$ cat src/rtl/vram_arbiter.sv
// Two-requester arbiter for the single-port tile/video RAM: video owns active display,
// CPU owns blanking plus a forced slot after STARVE_MAX denials. Optional stats: VRAM_ARB_STATS_EN.
module vram_arbiter #(
    parameter int ADDR_W     = 10,
    parameter int DATA_W     = 8,
    parameter int STARVE_MAX = 15
) (
    input  logic              i_clk,
    input  logic              i_rst_n,
    input  logic              i_blank,
    input  logic              i_vid_req,
    input  logic [ADDR_W-1:0] i_vid_addr,
    output logic              o_vid_gnt,
    output logic              o_vid_rvalid,
    output logic [DATA_W-1:0] o_vid_rdata,
    input  logic              i_cpu_req,
    input  logic              i_cpu_we,
    input  logic [ADDR_W-1:0] i_cpu_addr,
    input  logic [DATA_W-1:0] i_cpu_wdata,
    output logic              o_cpu_gnt,
    output logic              o_cpu_rvalid,
    output logic [DATA_W-1:0] o_cpu_rdata,
    output logic              o_ram_en,
    output logic              o_ram_we,
    output logic [ADDR_W-1:0] o_ram_addr,
    output logic [DATA_W-1:0] o_ram_wdata,
    input  logic [DATA_W-1:0] i_ram_rdata,
    output logic [15:0]       o_stall_cnt
);

    localparam logic [7:0] STARVE_LIM = 8'(STARVE_MAX);

    typedef enum logic {ST_NORMAL, ST_FORCE} state_t;

    state_t            r_state, w_state_next;
    logic [7:0]        r_starve_cnt, w_starve_next;
    logic              w_vid_gnt, w_cpu_gnt;
    logic              r_owner_cpu, r_rd_pend;
    logic [DATA_W-1:0] r_vid_rdata, r_cpu_rdata;

    // Grants are gated by reset so nothing reaches the RAM while rst_n is low.
    always_comb begin
        w_vid_gnt = 1'b0;
        w_cpu_gnt = 1'b0;
        if (i_rst_n) begin
            if (r_state == ST_FORCE) begin
                w_cpu_gnt = i_cpu_req;
            end else if (i_blank) begin
                w_cpu_gnt = i_cpu_req;
                w_vid_gnt = i_vid_req & ~i_cpu_req;
            end else begin
                w_vid_gnt = i_vid_req;
                w_cpu_gnt = i_cpu_req & ~i_vid_req;
            end
        end
    end

    always_comb begin
        w_starve_next = r_starve_cnt;
        w_state_next  = ST_NORMAL;
        if (!i_cpu_req || w_cpu_gnt)
            w_starve_next = 8'd0;
        else if (r_starve_cnt >= STARVE_LIM)
            w_starve_next = STARVE_LIM;
        else
            w_starve_next = r_starve_cnt + 8'd1;
        // A FORCE slot lasts one cycle; the counter always clears during it.
        if (r_state == ST_NORMAL && w_starve_next == STARVE_LIM)
            w_state_next = ST_FORCE;
    end

    always_ff @(posedge i_clk or negedge i_rst_n) begin
        if (!i_rst_n) begin
            r_state      <= ST_NORMAL;
            r_starve_cnt <= 8'd0;
            r_owner_cpu  <= 1'b0;
            r_rd_pend    <= 1'b0;
            r_vid_rdata  <= '0;
            r_cpu_rdata  <= '0;
        end else begin
            r_state      <= w_state_next;
            r_starve_cnt <= w_starve_next;
            r_owner_cpu  <= w_cpu_gnt;
            r_rd_pend    <= w_vid_gnt | (w_cpu_gnt & ~i_cpu_we);
            if (o_vid_rvalid)
                r_vid_rdata <= i_ram_rdata;
            if (o_cpu_rvalid)
                r_cpu_rdata <= i_ram_rdata;
        end
    end

    assign o_vid_gnt    = w_vid_gnt;
    assign o_cpu_gnt    = w_cpu_gnt;
    assign o_vid_rvalid = r_rd_pend & ~r_owner_cpu;
    assign o_cpu_rvalid = r_rd_pend & r_owner_cpu;
    assign o_vid_rdata  = o_vid_rvalid ? i_ram_rdata : r_vid_rdata;
    assign o_cpu_rdata  = o_cpu_rvalid ? i_ram_rdata : r_cpu_rdata;

    assign o_ram_en    = w_vid_gnt | w_cpu_gnt;
    assign o_ram_we    = w_cpu_gnt & i_cpu_we;
    assign o_ram_addr  = w_cpu_gnt ? i_cpu_addr : i_vid_addr;
    assign o_ram_wdata = i_cpu_wdata;

`ifdef VRAM_ARB_STATS_EN
    logic [15:0] r_stall_cnt;

    always_ff @(posedge i_clk or negedge i_rst_n) begin
        if (!i_rst_n)
            r_stall_cnt <= 16'h0000;
        else if (i_cpu_req && !w_cpu_gnt && r_stall_cnt != 16'hFFFF)
            r_stall_cnt <= r_stall_cnt + 16'h0001;
    end

    assign o_stall_cnt = r_stall_cnt;
`else
    assign o_stall_cnt = 16'h0000;
`endif

endmodule

$ cat config.mk
export PLATFORM = ihp-sg13g2
export DESIGN_NAME = vram_arbiter
export DESIGN_NICKNAME = d
export VERILOG_FILES = /design/src/rtl/vram_arbiter.sv
export SDC_FILE = /design/constraint.sdc
export NUM_CORES = 1
export LEC_CHECK = 0
export BUFFER_PORTS_ARGS = -buffer_cell sg13g2_buf_2
export CAP_MARGIN = 10
export CORE_AREA = 22 22 93 96
export DETAILED_ROUTE_END_ITERATION = 12
export DIE_AREA = 0 0 115 118
export PLACE_DENSITY = 0.83
export SYNTH_ARGS = -nofsm -noshare
export SYNTH_HDL_FRONTEND = slang
export SYNTH_SLANG_ARGS = --single-unit
$ cat constraint.sdc
create_clock -name i_clk -period 2.28 [get_ports i_clk]
set_input_delay 0.342 -clock i_clk [delete_from_list [all_inputs] [get_ports i_clk]]
set_output_delay 0.342 -clock i_clk [all_outputs]
set_load 0.01 [all_outputs]
; ---- Yosys cells after proc, flatten, opt, wreduce, memory -nomap -nowiden
; Index checks and enable logic that the tools add are counted.
[op_classes]
n_addsub = 1
magnitude_cmp = 1
n_eq_ne = 1
muxes = 12
n_bitwise = 13
n_reduce_logical = 3
[op_table]
columns = operator, count
row1 = 2-to-1 mux 8 bit, 4
row2 = 2-to-1 mux 10 bit, 1
row3 = adder 8 x 1 -> 8 bit (second input constant), 1
row4 = equality test 8 x 4 -> 1 bit (second input constant), 1
row5 = >= comparator 8 x 4 -> 1 bit (second input constant), 1
row6 = 2-to-1 mux 1 bit, 7
row7 = bitwise AND 1 bit, 6
row8 = NOT 1 bit, 5
row9 = bitwise OR 1 bit, 2
row10 = logical AND 1 bit, 1
row11 = logical NOT 1 bit, 1
row12 = logical OR 1 bit, 1
[totals]
ff_bits = 27
output_inout_bits = 56
elab_cells = 37

; ---- Logic depth before layout (Yosys ltp)
; Gate-level depths: netlist of the first run.
[logic_depth]
word_depth = 10
ltp_mapped = 4
ltp_nobuf = 3

; ---- Least setup slack after synthesis of the first run
; OpenSTA, ideal clock, no wires.
[synth_timing]
kind = input -> output
startpoint = in i_vid_req
endpoint = out o_ram_addr[0]
arrival_time_ps = 844
required_time_ps = 1938
path_slack_ps = 1094
path_stages = 4
path_cell_list = nand2b_2 > o21ai_1 > buf_8 > mux2_1
[synth_between]
elab_chain_cells = 6
[synth_lines]
columns = item, line
row1 = start: declaration, 11  ; input logic i_vid_req,
row2 = NOT 1 bit, 53  ; w_cpu_gnt = i_cpu_req & ~i_vid_req;
row3 = bitwise AND 1 bit, 53
row4 = 2-to-1 mux 1 bit, 48  ; end else if (i_blank) begin
row5 = 2-to-1 mux 1 bit, 46  ; if (r_state == ST_FORCE) begin
row6 = 2-to-1 mux 1 bit, 45  ; if (i_rst_n) begin
row7 = 2-to-1 mux 10 bit, 101  ; assign o_ram_addr = w_cpu_gnt ? i_cpu_addr : i_vid_addr;
row8 = end: declaration, 25  ; output logic [ADDR_W-1:0] o_ram_addr,
; No other way between the ends.

; ---- Worst setup path in the final report of the first run
[layout_timing]
startpoint = reg r_state
endpoint = out o_ram_addr[2]
[layout_between]
elab_chain_cells = 3
[layout_lines]
columns = item, line
row1 = start: declaration, 35  ; state_t r_state, w_state_next;
row2 = start signal: assignment, 81  ; r_state <= w_state_next;
row3 = 2-to-1 mux 1 bit, 46
row4 = 2-to-1 mux 1 bit, 45
row5 = 2-to-1 mux 10 bit, 101
; No other way between the ends.

==> results.md, run 1 <==
- DRC viols: 0
- Post-CTS Hold Buffers: 0
- Ratio of cells with drive above 1 in the final layout: 40.2%
- Postcts setup bufs: 0
- Final setup viols: 0
- Worst Reg-to-Reg Cells: 4
- Tapcells: 0
- DRT iter0 DRCs: between 50 and 60
- IO buf count: 65
- CTS Buf Count: 5
- Final core occ: 53.9%
- Worst Hold Class: reg2reg
- Synthesized area: 2120 um^2
- Core area: 5070 um^2
- Measured slew at the worst slew-check pin: 233 ps
- Total GRT Usage: about 5.2%
- Post-route minimum period: roughly 1600 ps
- Worst setup path category: reg2out
- Final cycle utilization of the critical path: a little over two thirds
- Req. time, crit path: roughly 1900 ps
- First-pass GRT wire length: 7.33 mm
- R2r setup slk: roughly 1300 ps
- Critical path arrival: between 1000 and 1500 ps
- HPWL after DPL: between 4 and 5 mm
- Fmax: just over 600 MHz
- Slew HR: between 90 and 100%
- Vias in the first global route: between 900 and 1000
- Die W: 115 um
- Vias/cell: 5.18
- Clk slew on worst S/H paths: ~40 ps
- Final instance area: 2730 um^2
- CP endpoint kind: output pin
- Leakage power: 160 nW
- Row cnt: 19
- Layout area overhead: 29.0%
- Tot Pwr: approximately 1.0 mW
- Sequential element share of the synthesized area: between 50 and 60%
- Worst-skew pair later-pin latency: 190 ps
- Non-filler cells, final: roughly 180
- Total number of vias: 927
- H-tree depth: 2
- RSZ-0062 raised after global routing: no
- Clock Skews: a little under 3 ps
- Avg Inst Size Synth: between 15 and 20 um^2
- Final net count: 222
- Worst-case clock buffer depth: 2
- Chip Height: about 120 um
- Status: completed
- Global placer's final weighted congestion: 0.583
- Fin Setup TNS: 0 ps
- Seq cells post-synth: 23
- Routed Wire Length: 5.21 mm
- Die footprint: ~14000 um^2
- ANT cells: 0
- Synth unique cells: 19
- Slew Limit Fails: 0
- DRT Pass-1 Iters: 4
- IO Count: between 90 and 100
- Initial Util: 41.8%
- Worst vdd ir: 1.08 mV
- Root buffer cell: buf_4
- Final Hold Viols: 0
- Initial antenna violation count: 0
- Placed insts: ~170
- Routed wire length per instance: 29.1 um
- Hold path cells: 1
- Power Density: approximately 370 nW/um^2
- CTS tree: built
- Gate Count Post-Synth: approximately 110
- Startpoint class of the critical path: flop
- Ys Warns: 1
- PostCTS Resize Cnt: 0
- Clock Sinks: 23
- Antenna-violating nets left: 0
- DP Area: between 2000 and 3000 um^2
- Crit-path max FO: 8
- Max-fanout violation count: 0
- Global route overflow: 0
- Max-Cap Viols: 0
- Largest net degree at the start of global routing: 9
layout make-up:
type	instances	area, um^2
fill	292	2340
sequential	23	1130
multi-input combinational	53	722
timing repair buffer	72	640
tie	16	116
clock buffer	5	72.6
inverter	9	49.0
clock inverter	1	5.44
placed cells by master, fill, tap and decap left out:
cell type,count
buf_2,65
mux2_1,25
dfrbpq_1,23
tielo,16
inv_1,10
buf_1,7
nor3_1,5
buf_4,5
a21oi_1,4
o21ai_1,3
nand2_1,3
nand3_1,2
nor2b_1,2
a22oi_1,2
nor2_1,2
nand2b_2,1
and2_1,1
nand2b_1,1
and3_1,1
mux2_2,1
where the power goes:
part | internal, mW | total, mW | switching, mW
combinational | 0.102 | 0.195 | 0.0932
clock | 0.0821 | 0.165 | 0.0832
sequential | 0.627 | 0.640 | 0.0127
total | 0.811 | 1.00 | 0.189
registers in the layout, summed over array words and instances (netlist names):
register      cells
r_owner_cpu       1
r_vid_rdata       8
r_rd_pend         1
r_starve_cnt      4
r_cpu_rdata       8
r_state           1
cells by family (layout without fill, tap and decap cells):
family / Yosys count / count (layout) / share of synthesized area, %
other: 1 / 16 / 0.343
DFF: 23 / 23 / 53.2
muxes: 26 / 26 / 22.4
and+or+nand+nor: 18 / 18 / 7.71
AOI/OAI and AO/OA: 9 / 9 / 4.02
buffers and inverters: 36 / 87 / 12.3
critical path, stage by stage, from the launching register on:
cell	delay (ps)
dfrbpq_1	200
nand2b_2	120
o21ai_1	210
buf_1	260
mux2_1	210
buf_2	90
per-layer routing:
layer / wire [um] / part of all wire (%) / up-vias / global-route usage, %
Metal5: 0 / 0 / - / 0
Metal4: 24 / 0.46 / 0 / 0.105
Metal3: 2330 / 45 / 10 / 8.20
Metal2: 2860 / 55 / 428 / 13.2
Metal1: - / - / 489 / -
through the flow:
stage | hold WS [ps] | setup slack [ps]
floorplan | 246 | 1090
global placement | 271 | 752
detailed placement | 281 | 726
CTS | 293 | 656
global route | 309 | 588
finish | 288 | 667
Yosys cell counts:
library cell | instances | area, um^2
buf_1 | 26 | 189
mux2_1 | 25 | 454
dfrbpq_1 | 23 | 1130
inv_1 | 9 | 49.0
nor3_1 | 5 | 45.4
a21oi_1 | 4 | 36.3
nand2_1 | 3 | 21.8
o21ai_1 | 3 | 27.2
a22oi_1 | 2 | 21.7
nand3_1 | 2 | 18.1
nor2_1 | 2 | 14.5
nor2b_1 | 2 | 18.1
and2_1 | 1 | 9.07
and3_1 | 1 | 12.7
buf_8 | 1 | 23.6
mux2_2 | 1 | 20.0
nand2b_1 | 1 | 9.07
nand2b_2 | 1 | 14.5
tielo | 1 | 7.26
worst paths after layout:
kind                               from               to
worst min-delay path            r_state          r_state
worst max-delay path            r_state    o_ram_addr[2]
min in group asynchronous       i_rst_n  r_starve_cnt[0]
worst min register to register  r_state          r_state
worst max register to register  r_state      r_owner_cpu
max in group asynchronous       i_rst_n   r_vid_rdata[1]
Power figures use the tool's default switching activity.
==> run 2: changes to the inputs <==
--- a/config.mk
+++ b/config.mk
@@ -7,10 +7,10 @@
 export LEC_CHECK = 0
 export BUFFER_PORTS_ARGS = -buffer_cell sg13g2_buf_2
 export CAP_MARGIN = 10
-export CORE_AREA = 22 22 93 96
+export CORE_AREA = 22 22 95 98
 export DETAILED_ROUTE_END_ITERATION = 12
-export DIE_AREA = 0 0 115 118
-export PLACE_DENSITY = 0.83
+export DIE_AREA = 0 0 117 120
+export PLACE_DENSITY = 0.79
 export SYNTH_ARGS = -nofsm -noshare
 export SYNTH_HDL_FRONTEND = slang
 export SYNTH_SLANG_ARGS = --single-unit
==> constraint.sdc (replaced) <==
create_clock -name i_clk -period 1.65 [get_ports i_clk]
set_input_delay 0.2475 -clock i_clk [delete_from_list [all_inputs] [get_ports i_clk]]
set_output_delay 0.2475 -clock i_clk [all_outputs]
set_load 0.01 [all_outputs]
==> run 2 against run 1 <==
  * Sequential power increased by 38%
  * Combinational power increased by 41%
  * Non-clock buffer count unchanged
  * Clock power increased by 36%
  * Largest power group unchanged
==> results.md, run 2 (same netlist as run 1, synthesis figures left out) <==
- Status: completed
- First-pass GRT wire length: 8.37 mm (+14%)
- Clock Skews: 3.36 ps (+0.393 ps)
- Worst setup path category: reg2out
- Total number of vias: 949 (+2.4%)
- Final core occ: 52.5% (-1.4 points)
- Global route overflow: 0 (unchanged)
- Placed insts: 173 (unchanged)
- Min-delay src: i_ram_rdata[3]
- Ratio of cells with drive above 1 in the final layout: 40.2% (unchanged)
- Routed wire length per instance: 33.3 um (+14%)
- CP endpoint kind: output pin
- IO Count: 98 (unchanged)
- CP Cell Sequence: nand2b_2 -> o21ai_1 -> buf_1 -> mux2_1 -> buf_2
- Vias in the first global route: 1029 (+4.4%)
- RSZ-0062 raised after global routing: no
- H-tree depth: 2 (unchanged)
- Layout area overhead: 29.0% (unchanged)
- Global placer's final weighted congestion: 0.599 (+2.8%)
- ANT cells: 0 (unchanged)
- Post-route minimum period: around 1500 ps
- Die W: 117 um (+1.7%)
- Measured slew at the worst slew-check pin: 232 ps (-0.578 ps)
- DRT iter0 DRCs: 59 (+13%)
- Slew Limit Fails: 0 (unchanged)
- CP max stage delay: 260 ps (about the same)
- Final setup viols: 0 (unchanged)
- Commonest non-fill, non-tap cell in the layout: buf_2
- Final Hold Viols: 0 (unchanged)
- Metal2 wire length: 3.37 mm (+18%)
- Max-Cap Viols: 0 (unchanged)
- RR Endpoint: r_owner_cpu
- Postcts setup bufs: 0 (unchanged)
- Die footprint: 14000 um^2 (+3.5%)
- Clock Sinks: 23 (unchanged)
- Vias/cell: 5.30 (+2.4%)
- Power Density: 507 nW/um^2 (+38%)
- Family with the most delay on the worst path: buffers and inverters
- Final net count: 222 (unchanged)
- Non-filler cells, final: 179 (unchanged)
- Crit-path max FO: 8 (unchanged)
- DP Area: 2650 um^2 (unchanged)
- R2r setup slk: 650 ps (-620 ps)
- Top Registers: r_cpu_rdata (8), r_vid_rdata (8), r_starve_cnt (4)
- Req. time, crit path: 1400 ps (-540 ps)
- CTS Buf Count: 5 (unchanged)
- HPWL after DPL: 5.30 mm (+17%)
- Metal4 WL: 40 um (+67%)
- Worst-skew pair later-pin latency: 190 ps (about the same)
- Crit path from: r_state
- Metal3 WL: 2.54 mm (+9.1%)
- CTS tree: built
- DRT Pass-1 Iters: 4 (unchanged)
- Worst Hold Class: in2reg
- Fmax: 662 MHz
- Commonest cells after routing, fill and taps aside: buf_2, mux2_1, dfrbpq_1
- Tapcells: 0 (unchanged)
- DRC viols: 0 (unchanged)
- Initial antenna violation count: 0 (unchanged)
- Fin Setup TNS: 0 ps (unchanged)
- Crit-path slowest cell: buf_1
- Worst vdd ir: 4.93 mV (+360%)
- Antenna-violating nets left: 0 (unchanged)
- Critical path arrival: 1260 ps (about the same)
- Hold path cells: 2 (+1)
- Startpoint class of the critical path: flop
- Worst-case clock buffer depth: 2 (unchanged)
- IO buf count: 65 (unchanged)
- Max-fanout violation count: 0 (unchanged)
- Slew HR: 90.7% (about the same)
- Row cnt: 19 (unchanged)
- Startpoint of the worst register-to-register path: r_state
- Post-CTS Hold Buffers: 0 (unchanged)
- Routed Wire Length: 5.95 mm (+14%)
- Worst Reg-to-Reg Cells: 4 (unchanged)
- Core area: 5210 um^2 (+2.7%)
- Hold endpoint: r_cpu_rdata[3]
- Final instance area: 2730 um^2 (unchanged)
- Clk slew on worst S/H paths: 40 ps (about the same)
- Root buffer cell: buf_4
- Final cycle utilization of the critical path: between 90 and 100%
- Largest net degree at the start of global routing: 9 (unchanged)
- Leakage power: 171 nW (+6.9%)
- Chip Height: 120 um (+1.7%)
- PostCTS Resize Cnt: 0 (unchanged)
- Buf/Inv on CP: 2 (unchanged)
- Total GRT Usage: 5.81% (+0.57 points)
- Initial Util: 40.7% (-1.1 points)
## run 2: cell counts in the layout (fill, tap and decap cells not counted)
No cell type changed its count.
## run 2: metrics by stage
step / hold WS [ps] / total power, mW / setup slack, ps
2_1_floorplan: 246 / 1.03 / 653
3_3_place_gp: 273 / 1.16 / 310
3_5_place_dp: 269 / 1.17 / 279
4_1_cts: 272 / 1.39 / 133
5_1_grt: 268 / 1.44 / 53.3
6_report: 273 / 1.39 / 139
## run 2: layer usage
metal / global-route usage [%] / vias up / part of all wire (%)
Metal1: - / 486 / -
Metal2: 15.6 / 455 / 57
Metal3: 8.66 / 8 / 43
Metal4: 0 / 0 / 0.67
Metal5: 0 / - / 0
## run 2: cell type report
| type | count | area [um^2] |
|---|---|---|
| multi-input cells | 53 | 722 |
| repair buffers | 72 | 640 |
| clock buffers | 5 | 72.6 |
| clock inverters | 1 | 5.44 |
| fillers | 297 | 2470 |
| tie cells | 16 | 116 |
| flip-flops and latches | 23 | 1130 |
| inverters | 9 | 49.0 |
## run 2: worst max-delay path by stage
| stage | end | slack (ps) | cells past startpoint |
|---|---|---|---|
| after floorplan | o_ram_addr[0] | 650 | 4 |
| final | o_ram_addr[3] | 140 | 5 |
| after detailed placement | o_ram_addr[3] | 280 | 6 |
| after CTS | o_ram_addr[3] | 130 | 5 |
| after global routing | o_ram_addr[7] | 50 | 5 |
| after global placement | o_ram_addr[7] | 310 | 6 |
## run 2: power by group
part	switching, mW	total [mW]	internal [mW]
Combinational	0.133	0.274	0.141
Sequential	0.0194	0.886	0.866
Clock	0.112	0.225	0.113
Total	0.264	1.39	1.12
